<file path="src/rtl/magnetron_control.sv">
// Microwave oven control FSM. Turns keypad digits, start/stop buttons and the
// door interlock into load/clear/enable strobes for the countdown timer, and
// drives the magnetron and the completion beeper.
module magnetron_control #(
  parameter int BEEP_CYCLES = 3,
  parameter int MAX_DIGITS  = 3
) (
  input  logic       CLK,
  input  logic       clearn,
  input  logic       key_valid,
  input  logic [3:0] key_digit,
  input  logic       startn,
  input  logic       stopn,
  input  logic       door_closed,
  input  logic       timer_done,
  output logic [3:0] timer_digit,
  output logic       timer_loadn,
  output logic       timer_clearn,
  output logic       timer_enable,
  output logic       mag_on,
  output logic       beep,
  output logic [1:0] state_o
);

  localparam int CNT_W = $clog2(MAX_DIGITS + 1);

  typedef enum logic [1:0] {
    IDLE    = 2'd0,
    COOKING = 2'd1,
    PAUSED  = 2'd2,
    DONE    = 2'd3
  } state_t;

  state_t           state, state_n;
  logic [CNT_W-1:0] count, count_n;
  logic [3:0]       beep_cnt, beep_cnt_n;
  logic [3:0]       digit_n;
  logic             loadn_n, clrn_n, beep_n;
  logic             start_q, stop_q;
  logic             start_ev, stop_ev;
  logic             run;

  // Falling-edge detection on the buttons; stop wins a simultaneous press.
  assign stop_ev  = stop_q & ~stopn;
  assign start_ev = start_q & ~startn & ~stop_ev;

  // Magnetron and timer enable drop combinationally on door open or 0:00.
  assign run          = (state == COOKING) & door_closed & ~timer_done;
  assign mag_on       = run;
  assign timer_enable = run;
  assign state_o      = state;

  // Next-state and registered-output decode.
  always_comb begin
    state_n    = state;
    count_n    = count;
    beep_cnt_n = beep_cnt;
    digit_n    = timer_digit;
    loadn_n    = 1'b1;
    clrn_n     = 1'b1;
    beep_n     = 1'b0;
    case (state)
      IDLE: begin
        if (stop_ev) begin
          clrn_n  = 1'b0;
          count_n = '0;
        end else begin
          // Digits shift into the timer only while there is room for them.
          if (key_valid && (key_digit <= 4'd9) && (count < CNT_W'(MAX_DIGITS))) begin
            digit_n = key_digit;
            loadn_n = 1'b0;
            count_n = count + CNT_W'(1);
          end
          if (start_ev && door_closed && !timer_done) begin
            state_n = COOKING;
          end
        end
      end
      COOKING: begin
        if (timer_done) begin
          state_n    = DONE;
          beep_cnt_n = 4'(BEEP_CYCLES);
          beep_n     = 1'b1;
        end else if (stop_ev || !door_closed) begin
          state_n = PAUSED;
        end
      end
      PAUSED: begin
        if (stop_ev) begin
          state_n = IDLE;
          clrn_n  = 1'b0;
          count_n = '0;
        end else if (start_ev && door_closed && !timer_done) begin
          state_n = COOKING;
        end
      end
      DONE: begin
        if (stop_ev) begin
          state_n    = IDLE;
          beep_cnt_n = '0;
        end else if (beep_cnt <= 4'd1) begin
          // Last beep cycle: counter hits zero on this edge.
          state_n    = IDLE;
          beep_cnt_n = '0;
          count_n    = '0;
        end else begin
          beep_cnt_n = beep_cnt - 4'd1;
          beep_n     = 1'b1;
        end
      end
      default: state_n = IDLE;
    endcase
  end

  // State and registered outputs; reset also clears the downstream timer.
  always_ff @(posedge CLK) begin
    if (!clearn) begin
      state        <= IDLE;
      count        <= '0;
      beep_cnt     <= '0;
      start_q      <= 1'b1;
      stop_q       <= 1'b1;
      timer_digit  <= 4'd0;
      timer_loadn  <= 1'b1;
      timer_clearn <= 1'b0;
      beep         <= 1'b0;
    end else begin
      state        <= state_n;
      count        <= count_n;
      beep_cnt     <= beep_cnt_n;
      start_q      <= startn;
      stop_q       <= stopn;
      timer_digit  <= digit_n;
      timer_loadn  <= loadn_n;
      timer_clearn <= clrn_n;
      beep         <= beep_n;
    end
  end

endmodule

</file>
<file path="config.mk">
export PLATFORM = asap7
export DESIGN_NAME = magnetron_control
export DESIGN_NICKNAME = d
export VERILOG_FILES = /design/src/rtl/magnetron_control.sv
export SDC_FILE = /design/constraint.sdc
export NUM_CORES = 1
export LEC_CHECK = 0
export BUFFER_PORTS_ARGS = -buffer_cell BUFx2_ASAP7_75t_R
export CAP_MARGIN = 20
export CORE_AREA = 1.5 1.5 7.3 7.5
export CORNER = TC
export DETAILED_ROUTE_END_ITERATION = 6
export DIE_AREA = 0 0 8.8 9
export PLACE_DENSITY = 0.78
export SLEW_MARGIN = 20
export SYNTH_ARGS = -nofsm -noshare
export SYNTH_HDL_FRONTEND = slang
export SYNTH_SLANG_ARGS = --single-unit
export TNS_END_PERCENT = 20
</file>
<file path="constraint.sdc">
# times in ps, capacitances in fF
create_clock -name CLK -period 189 [get_ports CLK]
set_input_delay 37.8 -clock CLK [delete_from_list [all_inputs] [get_ports CLK]]
set_output_delay 37.8 -clock CLK [all_outputs]
set_load 1 [all_outputs]
</file>
<file path="asap7_excerpts/config.mk">
# Some lines of asap7/config.mk
# The design's config.mk overrides what is set with ?=.
export DONT_USE_CELLS          = *x1p*_ASAP7* *xp*_ASAP7*
export DONT_USE_CELLS          += SDF* ICG*
export PLACE_DENSITY ?= 0.60
export MIN_ROUTING_LAYER       ?= M2
export MIN_CLK_ROUTING_LAYER   ?= M4
export MAX_ROUTING_LAYER       ?= M7
</file>
<file path="asap7_excerpts/tech.lef">
# Some lines of asap7/lef/asap7_tech_1x_201209.lef
LAYER M2
  TYPE ROUTING ;
  DIRECTION HORIZONTAL ;
  WIDTH 0.018 ;
  PITCH 0.045 0.036 ;
END M2
LAYER M3
  TYPE ROUTING ;
  DIRECTION VERTICAL ;
  PITCH 0.036 ;
  WIDTH 0.018 ;
END M3
LAYER M4
  TYPE ROUTING ;
  DIRECTION HORIZONTAL ;
  PITCH 0.048 ;
  WIDTH 0.024 ;
END M4
LAYER M5
  TYPE ROUTING ;
  DIRECTION VERTICAL ;
  PITCH 0.048 ;
  WIDTH 0.024 ;
END M5
LAYER M6
  TYPE ROUTING ;
  DIRECTION HORIZONTAL ;
  PITCH 0.064 ;
  WIDTH 0.032 ;
END M6
LAYER M7
  TYPE ROUTING ;
  DIRECTION VERTICAL ;
  PITCH 0.064 ;
  WIDTH 0.032 ;
  TYPE ROUTING ;
  DIRECTION VERTICAL ;
END M7
# Some lines of asap7/lef/asap7sc7p5t_28_R_1x_220121a.lef
SITE asap7sc7p5t
  CLASS CORE ;
  SIZE 0.054 BY 0.270 ;
END asap7sc7p5t
</file>
<file path="asap7_excerpts/setRC.tcl">
# Some lines of asap7/setRC.tcl
# Resistance in kohm and capacitance in fF, per um of wire. Final timing uses extracted values instead.
set_layer_rc -layer M2 -resistance 4.62311E-02 -capacitance 1.84542E-01
set_layer_rc -layer M3 -resistance 3.63251E-02 -capacitance 1.53955E-01
set_layer_rc -layer M4 -resistance 2.03083E-02 -capacitance 1.89434E-01
set_layer_rc -layer M5 -resistance 1.93005E-02 -capacitance 1.71593E-01
set_layer_rc -layer M6 -resistance 1.18619E-02 -capacitance 1.76146E-01
set_layer_rc -layer M7 -resistance 1.25311E-02 -capacitance 1.47030E-01
set_wire_rc -signal -resistance 3.23151E-02 -capacitance 1.73323E-01
set_wire_rc -clock -resistance 5.13971E-02 -capacitance 1.44549E-01
</file>
<file path="asap7_excerpts/cells.lib">
/* An excerpt, not the whole library; the values are those that the flow read. Cells: for some kinds
   of gate, the type with the most total area after synthesis of the first run. It also covers part
   of the worst setup path after layout of the first run. Delay tables are given for some arcs of
   that path, cut to the rows and columns near its slews and loads. The other tables are samples,
   cut to their first index points. All files have the units and conditions of the first. Other
   cells, attributes and tables are omitted. */
/* asap7/lib/NLDM/asap7sc7p5t_INVBUF_RVT_TT_nldm_220122.lib.gz */
library (asap7sc7p5t_INVBUF_RVT_TT_nldm_211120) {
  delay_model : table_lookup;
  capacitive_load_unit (1,ff);
  leakage_power_unit : "1pW";
  time_unit : "1ps";
  voltage_unit : "1V";
  input_threshold_pct_fall : 50;
  input_threshold_pct_rise : 50;
  nom_temperature : 25;
  nom_voltage : 0.7;
  output_threshold_pct_fall : 50;
  output_threshold_pct_rise : 50;
  slew_lower_threshold_pct_fall : 10;
  slew_lower_threshold_pct_rise : 10;
  slew_upper_threshold_pct_fall : 90;
  slew_upper_threshold_pct_rise : 90;
  operating_conditions (PVT_0P7V_25C) {
    process : 1;
    temperature : 25;
    voltage : 0.7;
  }
  lu_table_template (delay_template_7x7_x1) {
    variable_1 : input_net_transition;
    variable_2 : total_output_net_capacitance;
  }
  cell (BUFx3_ASAP7_75t_R) {
    area : 0.08748;
    pin (Y) {
      direction : output;
      function : "A";
      timing () {
        related_pin : "A";
        timing_sense : positive_unate;
        timing_type : combinational;
        cell_rise (delay_template_7x7_x1) {
          index_1 ("10, 20, 40");
          index_2 ("1.44, 2.88");
          values ( \
            "17.108, 19.5031", \
            "20.3993, 22.7706", \
            "25.6271, 28.069" \
          );
        }
      }
    }
    pin (A) {
      direction : input;
      capacitance : 0.62959;
      rise_capacitance : 0.62959;
      fall_capacitance : 0.629566;
    }
  }
  cell (INVx1_ASAP7_75t_R) {
    area : 0.04374;
    leakage_power () {
      value : 51.1588;
    }
    pin (Y) {
      direction : output;
      function : "!A";
    }
    pin (A) {
      direction : input;
      capacitance : 0.619928;
      rise_capacitance : 0.619928;
      fall_capacitance : 0.619647;
    }
  }
}
/* asap7/lib/NLDM/asap7sc7p5t_SEQ_RVT_TT_nldm_220123.lib */
library (asap7sc7p5t_SEQ_RVT_TT_nldm_220123) {
  lu_table_template (delay_template_7x7) {
    variable_1 : input_net_transition;
    variable_2 : total_output_net_capacitance;
  }
  power_lut_template (passive_power_template_7x1) {
    variable_1 : input_transition_time;
  }
  cell (DFFHQNx1_ASAP7_75t_R) {
    area : 0.2916;
    leakage_power () {
      value : 229.737;
    }
    pin (QN) {
      direction : output;
      function : "IQN";
      timing () {
        related_pin : "CLK";
        timing_sense : non_unate;
        timing_type : rising_edge;
        cell_rise (delay_template_7x7) {
          index_1 ("10, 20, 40");
          index_2 ("1.44, 2.88, 5.76");
          values ( \
            "53.4897, 61.4278, 74.7336", \
            "56.7494, 64.6866, 77.9935", \
            "62.1524, 70.0953, 83.3979" \
          );
        }
      }
    }
    pin (CLK) {
      direction : input;
      capacitance : 0.474736;
      rise_capacitance : 0.474467;
      fall_capacitance : 0.474736;
      internal_power () {
        when : "(!D * !QN)";
        fall_power (passive_power_template_7x1) {
          index_1 ("5, 10, 20");
          values ( \
            "0.573837, 0.570405, 0.564506" \
          );
        }
      }
    }
    pin (D) {
      direction : input;
      capacitance : 0.558822;
      rise_capacitance : 0.558822;
      fall_capacitance : 0.555706;
    }
    ff (IQN,IQNN) {
      clocked_on : "CLK";
      next_state : "!D";
    }
  }
}
/* asap7/lib/NLDM/asap7sc7p5t_SIMPLE_RVT_TT_nldm_211120.lib.gz */
library (asap7sc7p5t_SIMPLE_RVT_TT_nldm_211120) {
  lu_table_template (delay_template_7x7_x1) {
    variable_1 : input_net_transition;
    variable_2 : total_output_net_capacitance;
  }
  power_lut_template (power_template_7x7_x1) {
    variable_1 : input_transition_time;
    variable_2 : total_output_net_capacitance;
  }
  cell (AND4x1_ASAP7_75t_R) {
    area : 0.10206;
    pin (Y) {
      direction : output;
      function : "(A * B * C * D)";
      timing () {
        related_pin : "B";
        timing_sense : positive_unate;
        timing_type : combinational;
        cell_rise (delay_template_7x7_x1) {
          index_1 ("10, 20");
          index_2 ("1.44, 2.88");
          values ( \
            "33.2194, 40.2012", \
            "35.3909, 42.3627" \
          );
        }
      }
    }
    pin (A) {
      direction : input;
      capacitance : 0.59462;
      rise_capacitance : 0.593463;
      fall_capacitance : 0.59462;
    }
    pin (B) {
      direction : input;
      capacitance : 0.552521;
      rise_capacitance : 0.552521;
      fall_capacitance : 0.541169;
    }
    pin (C) {
      direction : input;
      capacitance : 0.549304;
      rise_capacitance : 0.549304;
      fall_capacitance : 0.53609;
    }
    pin (D) {
      direction : input;
      capacitance : 0.567779;
      rise_capacitance : 0.567779;
      fall_capacitance : 0.554802;
    }
  }
  cell (NAND2x1_ASAP7_75t_R) {
    area : 0.08748;
    leakage_power () {
      value : 91.2355;
    }
    pin (Y) {
      direction : output;
      function : "(!A) + (!B)";
      internal_power () {
        related_pin : "B";
        rise_power (power_template_7x7_x1) {
          index_1 ("5, 10, 20");
          index_2 ("0.72, 1.44");
          values ( \
            "0.193895, 0.201608", \
            "0.186267, 0.19231", \
            "0.178721, 0.183319" \
          );
        }
      }
    }
    pin (A) {
      direction : input;
      capacitance : 0.990183;
      rise_capacitance : 0.990183;
      fall_capacitance : 0.953971;
    }
    pin (B) {
      direction : input;
      capacitance : 0.990331;
      rise_capacitance : 0.988843;
      fall_capacitance : 0.990331;
    }
  }
}
</file>
---- Cells and area after synthesis of the first run, for the excerpt's cell types ----
instances and area
  cell type         number  area of all instances (um2)
  DFFHQNx1          17      4.957
  NAND2x1           11      0.962
  INVx1             21      0.919
  AND4x1            6       0.612
  other types (22)  58      6.313
  total             113     13.764

---- Slew, load and delay along the final worst setup path of the first run ----
Loads are pin plus wire capacitance. Wire resistance can move a delay away from a plain table lookup.
start of the path
  kind .................................... register -> output
  clock arrival at the launching flip-flop .. 44.2 ps
arc by arc
  cell type  arc        edges         input wire delay (ps)  input slew (ps)  load capacitance (fF)  arc delay (ps)
  DFFHQNx1   CLK -> QN  rise -> rise  0.0                    29.8             1.46                   59.4
  BUFx3      A -> Y     rise -> rise  0.1                    24.8             2.00                   22.5
  AND4x1     B -> Y     rise -> rise  0.2                    10.8             1.55                   33.9
  BUFx3      A -> Y     rise -> rise  0.1                    21.8             1.40                   20.8
end of the path
  arrival time ............................ 181.3 ps
  required time ........................... 151.2 ps
  path slack .............................. -30.1 ps

==> impl_metrics.json, run 1 <==
{
  "drive_gt1_share_pct": 51.0,
  "ys_async_sr_fraction_pct": 0,
  "fin_cells": 197,
  "yosysTopAreaCell": "DFFHQNx1",
  "clk_pin_slew_ps": 30,
  "grt_pass1_vias": 1062,
  "fmax_ghz": 4.56,
  "p_clk_share_pct": 26.7,
  "critical-path-top-delay-family": "flip-flops",
  "clockBufferDepth": 2,
  "peakVddDrop_mv": 9.74,
  "cts_sinks": 17,
  "clockRootBuffer": "BUFx2",
  "status": "complete, but fails checks",
  "synthesis.instances": 113,
  "synth_top_area_share_pct": 36.0,
  "die_y_um": 9,
  "hold_buffers": 0,
  "slew-limit-headroom_pct": 84.3,
  "firstDrtPassIters": 3,
  "num_vias": 1124,
  "die_x_um": 8.80,
  "power_frac_seq_pct": 44.2,
  "setup_viol": 18,
  "crit_type": "register to output pin",
  "path_cells": "BUFx3, AND4x1, BUFx3",
  "tritoncts": "done",
  "cp-end-kind": "output pin",
  "failed_checks": "setup timing",
  "synth-main-ff-cell": "DFFHQNx1",
  "dp.cells": 186,
  "vias_per_cell": 5.71,
  "portBuffers": 21,
  "drtIter0Drc": 10,
  "leakage_uw": 0.0190,
  "grt_first_pass_wirelength_um": 445,
  "rows": 21,
  "post-route-cell-area_um2": 18.9,
  "wl_per_cell_um": 1.39,
  "slowest_stage": "DFFHQNx1",
  "drt.antenna.violating_nets": 0,
  "syn_area_per_cell_um2": 0.122,
  "diodes": 0,
  "hold_class": "input port to register",
  "area_growth_pct": 37.3,
  "syn_area_um2": 13.8,
  "grt_use_total_pct": 4.32,
  "critPathArrivalTime_ps": 181,
  "initial_core_util_pct": 42.0,
  "final_net_count": 167,
  "seq_area_um2": 4.97,
  "synth.distinct_cells": 26,
  "rsz0062_at_grt": "true",
  "ys_warn_count": 1,
  "cp_num_buf_inv": 2,
  "p_per_area_mw_per_mm2": 14400,
  "drc": 0,
  "place_ws_ps": -16.7,
  "cp_max_fo": 2,
  "placed_cell_area_um2": 17.5,
  "hpwl_um": 213,
  "gp_congestion": 0.502,
  "yosysMostFrequentCell": "INVx1",
  "finalSetupTns_ps": -329,
  "worst_pin_slew_ps": 50.2,
  "synth.area.top_cells": "DFFHQNx1, NAND2x1, INVx1",
  "ios": 22,
  "fillers": 174,
  "grt_start_max_net_pins": 14,
  "slew_viol_final": 0,
  "grt_overflow": 0,
  "synthesis.nets": 124,
  "multi_input_area_um2": 7.22,
  "power.internal_uw": 199,
  "cp.depth": 3,
  "min_period_over_period_pct": 116,
  "power.share.switching_pct": 26.7,
  "finalCriticalPeriod_ps": 219,
  "finalWirelength_um": 274,
  "whs_path_depth": 3,
  "hold_viol_final": 0,
  "maxCapViolCount": 0,
  "synth-seq-cells": 17,
  "clk_latency_ps": 45,
  "synth_common_cells": "INVx1, DFFHQNx1, NAND2x1",
  "yosysSeqAreaShare_pct": 36.0,
  "critical_path_required_ps": 151,
  "numCtsBuffers": 3,
  "htree_levels": 1,
  "p_switching_uw": 72.6,
  "ff2ff_path_depth": 6,
  "critical_path.most_common_cell": "BUFx3",
  "comb_power_share_pct": 29.1,
  "layout_setup_ws_ps": -30.1,
  "finalClockSkew_ps": 3.85,
  "start_kind": "register",
  "die_area_um2": 79.2,
  "hold-worst-slack_ps": 6.44,
  "coreArea_um2": 32.8,
  "critPathMaxStageDelay_ps": 59
}
-- cells in the final DEF, fill, tap and decap left out, drive strengths merged --
cell,instances
AND2,6
AND3,8
AND4,6
AO21,3
AO221,3
AO32,1
AOI211,1
BUF,48
DFFHQN,17
INV,23
NAND2,11
NOR2,2
NOR3,1
OA21,6
OA211,7
OA31,2
OAI21,3
OR2,3
OR3,2
OR4,1
XNOR2,1
-- flip-flops by register name, indices dropped and copies added, names as in the netlist, 2 cells and up --
register and flops:
timer_digit 4, count 2, state_o 2, beep_cnt 4
-- per-layer routing --
layer  wire length, um  GRT usage (%)
M6                   0              0
M5                   6           1.37
M7                   0              0
M3                 122           8.33
M2                 116           9.13
M4                  29           2.32
-- power by group through the flow --
stage	logic, uW	clock network (uW)	registers (uW)
4_1_cts	76.7	73.4	120
3_5_place_dp	70.3	0	125
6_report	78.9	72.6	120
5_1_grt	82.4	75.9	121
2_1_floorplan	48.9	0	125
3_3_place_gp	69.6	0	125
-- area by class of cell --
class	instances	share of cell area (%)
multi-input cells	67	38.2
flip-flops and latches	17	26.3
repair buffers	44	21.0
well taps	42	6.48
inverters	23	5.79
clock buffers	4	2.24
-- timing repair --
action,CTS,global route
setup buffers,5,1
pin swaps,5,1
hold endpoints to repair,0,0
gates resized for setup,8,4
cloned,0,1
setup endpoints to repair,17,17
-- per-stage QoR --
| stage | utilization (%) | power [uW] |
|---|---|---|
| floorplan | - | 174 |
| global placement | 53.5 | 195 |
| detailed placement | 53.5 | 196 |
| CTS | 56.8 | 270 |
| global route | 57.7 | 279 |
| finish | 57.7 | 272 |
-- worst register-to-register path: cells and delay by family, from the launching register on --
| family | cells | stage delay, ps |
|---|---|---|
| AO/OA/AOI/OAI | 2 | 60 |
| AND/OR/NAND/NOR | 2 | 49 |
| flip-flops | 1 | 59 |
| buffers and inverters | 2 | 45 |
-- path summary, 6_finish.rpt --
check	start	to	slack, ps
worst max-delay path	state_o[1]$_SDFFE_PN0P_	mag_on	-30
worst min-delay path	startn	start_q$_SDFF_PN1_	6
worst max register to register	state_o[1]$_SDFFE_PN0P_	timer_digit[0]$_SDFFE_PN0P_	-25
worst min register to register	timer_digit[3]$_SDFFE_PN0P_	timer_digit[3]$_SDFFE_PN0P_	75
-- cell families after synthesis --
logic type             after synthesis  synth area share [%]
AO/OA/AOI/OAI                       26                  23.3
XOR/XNOR                             1                  1.17
buffers and inverters               29                  12.2
flip-flops                          17                  36.0
AND/OR/NAND/NOR                     40                  27.3
No activity file was read; power rests on OpenSTA's default activity.
==> inputs of run 2 (changes only) <==
--- a/config.mk
+++ b/config.mk
@@ -11,7 +11,7 @@
 export CORNER = TC
 export DETAILED_ROUTE_END_ITERATION = 6
 export DIE_AREA = 0 0 8.8 9
-export PLACE_DENSITY = 0.78
+export PLACE_DENSITY = 0.76
 export SLEW_MARGIN = 20
 export SYNTH_ARGS = -nofsm -noshare
 export SYNTH_HDL_FRONTEND = slang
==> constraint.sdc (replaced) <==
# times in ps, capacitances in fF
create_clock -name CLK -period 250 [get_ports CLK]
set_input_delay 50 -clock CLK [delete_from_list [all_inputs] [get_ports CLK]]
set_output_delay 50 -clock CLK [all_outputs]
set_load 1 [all_outputs]
==> impl_metrics.json, run 2 (synthesis results as in run 1) <==
{
  "ios": 22,
  "fmax_ghz": 4.09,
  "die_x_um": 8.80,
  "cp_num_buf_inv": 2,
  "finalCriticalPeriod_ps": 244,
  "start_kind": "register",
  "grt_use_total_pct": 3.84,
  "path_cells": "INVx3, AND4x1, BUFx2",
  "num_vias": 997,
  "drtIter0Drc": 38,
  "placed_cell_area_um2": 16.3,
  "grt_start_max_net_pins": 14,
  "grt_first_pass_wirelength_um": 398,
  "top_regs": "beep_cnt: 4 flops, timer_digit: 4 flops",
  "drt-m2-wl_um": 109,
  "grt_overflow": 0,
  "hold_viol_final": 0,
  "die_area_um2": 79.2,
  "cp.depth": 3,
  "drc": 0,
  "critPathArrivalTime_ps": 194,
  "grt_pass1_vias": 997,
  "cp-end-kind": "output pin",
  "globalRoutem3Util_pct": 7.36,
  "die_y_um": 9,
  "slowest_stage": "DFFHQNx2",
  "critical_path_required_ps": 200,
  "initial_core_util_pct": 42.0,
  "critical-path-top-delay-family": "flip-flops",
  "worst_pin_slew_ps": 50.6,
  "cts_sinks": 17,
  "drt.antenna.violating_nets": 0,
  "wl_per_cell_um": 1.33,
  "hold-worst-slack_ps": 18.7,
  "rows": 21,
  "htree_levels": 1,
  "grt_use_m4_pct": 2.01,
  "layout_common_cells": "BUFx2, INVx1, DFFHQNx1",
  "gp_congestion": 0.504,
  "crit_type": "register to output pin",
  "tritoncts": "done",
  "min_period_over_period_pct": 97.8,
  "clockBufferDepth": 2,
  "final_net_count": 150,
  "hold_class": "input port to register",
  "cp_max_fo": 9,
  "leakage_uw": 0.0146,
  "slew-limit-headroom_pct": 84.2,
  "clk_pin_slew_ps": 29,
  "setup_viol": 0,
  "ff2ff_path_depth": 5,
  "top_usage_layer": "M2",
  "finalSetupTns_ps": 0,
  "p_per_area_mw_per_mm2": 10700,
  "firstDrtPassIters": 2,
  "reg2reg_slack_ps": 32,
  "wl_m4_um": 21,
  "maxCapViolCount": 0,
  "status": "completed",
  "rsz0062_at_grt": "false",
  "hpwl_um": 194,
  "wl_m3_um": 102,
  "clockRootBuffer": "BUFx2",
  "post-route-cell-area_um2": 16.7,
  "crit_end": "mag_on",
  "r2r_start": "stop_q$_SDFF_PN1_",
  "finalClockSkew_ps": 3.33,
  "portBuffers": 21,
  "fin_util_pct": 51.0,
  "coreArea_um2": 32.8,
  "gr-usage-m2_pct": 8.24,
  "diodes": 0,
  "layout_commonest_cell": "BUFx2",
  "numCtsBuffers": 3,
  "r2r-end": "timer_digit[0]$_SDFFE_PN0P_",
  "area_growth_pct": 21.5,
  "drive_gt1_share_pct": 42.8,
  "cp-startpoint": "state_o[0]$_SDFFE_PN0P_",
  "slew_viol_final": 0,
  "critPathMaxStageDelay_ps": 71,
  "vias_per_cell": 5.54,
  "finalWirelength_um": 239,
  "peakVddDrop_mv": 5.55,
  "clk_latency_ps": 44
}
## run 2: layer usage
layer | part of all wire, % | vias up
M1 | - | 428
M2 | 46 | 521
M3 | 43 | 42
M4 | 8.8 | 6
M5 | 1.7 | 0
M6 | 0 | 0
M7 | 0 | -
## run 2: cell type report
| cell class | count | area, um2 |
|---|---|---|
| Fill cell | 183 | 16.0 |
| Multi-Input combinational cell | 67 | 7.13 |
| Sequential cell | 17 | 4.97 |
| Timing Repair Buffer | 27 | 2.06 |
| Tap cell | 42 | 1.22 |
| Inverter | 23 | 1.05 |
| Clock buffer | 4 | 0.292 |
## run 2: through the flow
stage / power [uW] / setup WS [ps] / std cells
final: 179 / 5.54 / 180
after floorplan: 131 / 36.5 / 113
after detailed placement: 141 / 33.3 / 175
after global routing: 183 / 1.29 / 180
after CTS: 179 / 6.06 / 180
after global placement: 141 / 34.0 / 175
## run 2: worst reg2reg max path, stage by stage, from the launching register on
cell      delay [ps]
DFFHQNx1          72
OA21x2            34
AND4x1            34
BUFx3             29
NAND2x1           11
OA211x2           35
## run 2: power breakdown
part | internal, uW | total [uW] | switching, uW | leakage, uW
clock network | 16.3 | 40.7 | 24.4 | 0.000273
registers | 87.4 | 91.1 | 3.64 | 0.00383
logic | 24.8 | 47.1 | 22.3 | 0.0105
## run 2: worst min-delay path by stage
stage	start	to	slack, ps	cells after the start
2_1_floorplan	startn	start_q$_SDFF_PN1_	51	2
3_3_place_gp	startn	start_q$_SDFF_PN1_	71	3
4_1_cts	startn	start_q$_SDFF_PN1_	19	3
6_report	startn	start_q$_SDFF_PN1_	19	3
3_5_place_dp	startn	start_q$_SDFF_PN1_	72	3
5_1_grt	startn	start_q$_SDFF_PN1_	18	3
## run 2: what timing repair did
action	4_1_cts	5_1_grt
hold endpoints to repair	0	0
hold buffers	0	0
endpoints found under the setup margin	2	0
setup buffers	1	0
gates resized for setup	1	0
==> inputs of run 3 (changes only) <==
--- a/config.mk
+++ b/config.mk
@@ -5,12 +5,13 @@
 export SDC_FILE = /design/constraint.sdc
 export NUM_CORES = 1
 export LEC_CHECK = 0
+export ABC_AREA = 1
 export BUFFER_PORTS_ARGS = -buffer_cell BUFx2_ASAP7_75t_R
 export CAP_MARGIN = 20
-export CORE_AREA = 1.5 1.5 7.3 7.5
+export CORE_AREA = 1.5 1.5 7.5 7.7
 export CORNER = TC
 export DETAILED_ROUTE_END_ITERATION = 6
-export DIE_AREA = 0 0 8.8 9
+export DIE_AREA = 0 0 9 9.2
 export PLACE_DENSITY = 0.76
 export SLEW_MARGIN = 20
 export SYNTH_ARGS = -nofsm -noshare
==> impl_metrics.json, run 3 <==
{
  "status": "completed",
  "yosysSeqAreaShare_pct": 33.4,
  "synth-main-ff-cell": "DFFHQNx1",
  "min_period_over_period_pct": 99.3,
  "grt_use_total_pct": 4.19,
  "p_per_area_mw_per_mm2": 9990,
  "grt_pass1_vias": 1070,
  "grt_start_max_net_pins": 13,
  "fmax_ghz": 4.03,
  "area_growth_pct": 25.9,
  "diodes": 0,
  "syn_area_per_cell_um2": 0.125,
  "drt.antenna.violating_nets": 0,
  "num_vias": 1041,
  "cp_max_fo": 2,
  "slew-limit-headroom_pct": 78.3,
  "ios": 22,
  "hold-worst-slack_ps": 27.7,
  "htree_levels": 1,
  "wl_m4_um": 20,
  "ys_async_sr_fraction_pct": 0,
  "slew_viol_final": 0,
  "die_y_um": 9.20,
  "cts_sinks": 17,
  "synth.area.top_cells": "DFFHQNx1, OAI21x1, OA21x2",
  "synth-seq-cells": 17,
  "clk_pin_slew_ps": 30,
  "vias_per_cell": 5.37,
  "cp-end-kind": "output pin",
  "leakage_uw": 0.0180,
  "hold_viol_final": 0,
  "numCtsBuffers": 3,
  "critPathArrivalTime_ps": 198,
  "wl_m3_um": 139,
  "clockBufferDepth": 2,
  "hold_class": "input port to register",
  "drt-m2-wl_um": 104,
  "maxCapViolCount": 0,
  "die_area_um2": 82.8,
  "portBuffers": 21,
  "firstDrtPassIters": 2,
  "gp_congestion": 0.471,
  "layout_setup_ws_ps": 1.72,
  "critical_path_required_ps": 200,
  "grt_first_pass_wirelength_um": 449,
  "die_x_um": 9,
  "top_regs": "beep_cnt: 4 flops, timer_digit: 4 flops",
  "setup_viol": 0,
  "rows": 22,
  "start_kind": "register",
  "drc": 0,
  "drtIter0Drc": 28,
  "synthesis.instances": 119,
  "yosysMostFrequentCell": "DFFHQNx1",
  "worst_pin_slew_ps": 69.3,
  "yosysTopAreaCell": "DFFHQNx1",
  "clockRootBuffer": "BUFx2",
  "hpwl_um": 221,
  "final_net_count": 162,
  "rsz0062_at_grt": "true",
  "hold_buffers": 0,
  "layout_common_cells": "BUFx2, INVx1, DFFHQNx1",
  "wl_per_cell_um": 1.46,
  "clk_latency_ps": 45,
  "tritoncts": "done",
  "synth_common_cells": "DFFHQNx1, INVx1, OA21x2",
  "crit_type": "register to output pin",
  "synth_top_area_share_pct": 33.4,
  "finalWirelength_um": 283,
  "place_ws_ps": 11.8,
  "drive_gt1_share_pct": 47.3,
  "syn_area_um2": 14.8,
  "grt_overflow": 0,
  "ys_warn_count": 1,
  "synthesis.nets": 130,
  "finalCriticalPeriod_ps": 248,
  "layout_commonest_cell": "BUFx2",
  "synth.distinct_cells": 24,
  "initial_core_util_pct": 42.1,
  "peakVddDrop_mv": 3.06,
  "finalClockSkew_ps": 3.31,
  "coreArea_um2": 35.3
}
[run 3: cell types whose count changed after synthesis, sizes merged, moves of 6 or more]
cell   previous run  this run
AND4              6         0
OA211             7         0
OA21              6        12
AOI21             0         9
OAI21             3        11
NOR2              2         9
[run 3: cell families after synthesis]
kind of cell           share of synthesized area (%)
buffers and inverters                           8.25
AO/OA/AOI/OAI                                   25.7
flip-flops                                      33.4
AND/OR/NAND/NOR                                 28.3
XOR/XNOR                                        4.32
[run 3: area by class of cell]
type                       count  area (um2)
inverter                      19       0.933
clock buffer                   4       0.423
sequential                    17        4.99
timing repair buffer          30        2.35
multi-input combinational     80        8.72
tap                           44        1.28
fill                         178        16.6
[run 3: what timing repair did]
action | CTS | global route
setup buffers | 5 | 2
endpoints found under the setup margin | 2 | 2
pin swaps | 0 | 1
gates resized for setup | 3 | 2
[run 3: final timing paths]
| path | cells after the start | to | from | slack (ps) |
|---|---|---|---|---|
| max | 5 | mag_on | state_o[0]$_SDFFE_PN0P_ | 2 |
| min | 2 | start_q$_SDFF_PN1_ | startn | 28 |
| max reg2reg | 7 | beep_cnt[2]$_SDFFE_PN0P_ | state_o[0]$_SDFFE_PN0P_ | 15 |
| min reg2reg | 2 | beep_cnt[3]$_SDFFE_PN0P_ | beep_cnt[3]$_SDFFE_PN0P_ | 71 |
[run 3: where the power goes]
| part | internal (uW) | leakage, uW | switching (uW) |
|---|---|---|---|
| logic | 19.3 | 0.0136 | 24.1 |
| clock network | 29.1 | 0.000512 | 25.6 |
| registers | 85.1 | 0.00387 | 3.49 |
[run 3: metrics by stage]
stage | instance area (um2) | utilization (%) | power (uW) | TNS, ps | std cells
2_1_floorplan | 14.8 | - | 125 | 0 | 119
3_3_place_gp | 17.5 | 49.7 | 133 | 0 | 183
3_5_place_dp | 17.5 | 49.7 | 133 | 0 | 183
4_1_cts | 18.5 | 52.4 | 188 | 0 | 192
5_1_grt | 18.7 | 53.0 | 192 | -9.56 | 194
6_report | 18.7 | 53.0 | 187 | 0 | 194
[run 3: critical path, cell delays in order, from the launching register on]
cell and delay (ps):
DFFHQNx2 74, INVx5 13, NAND2x2 10, NOR2x1 14, AND2x2 24, BUFx3 19
[run 3: layer usage]
metal	GRT usage, %	vias to the layer above	share of wire [%]
M1	-	448	-
M2	8.33	534	37
M3	8.36	45	49
M4	1.11	14	7.1
M5	2.60	0	6.4
M6	0	0	0
M7	0	-	0
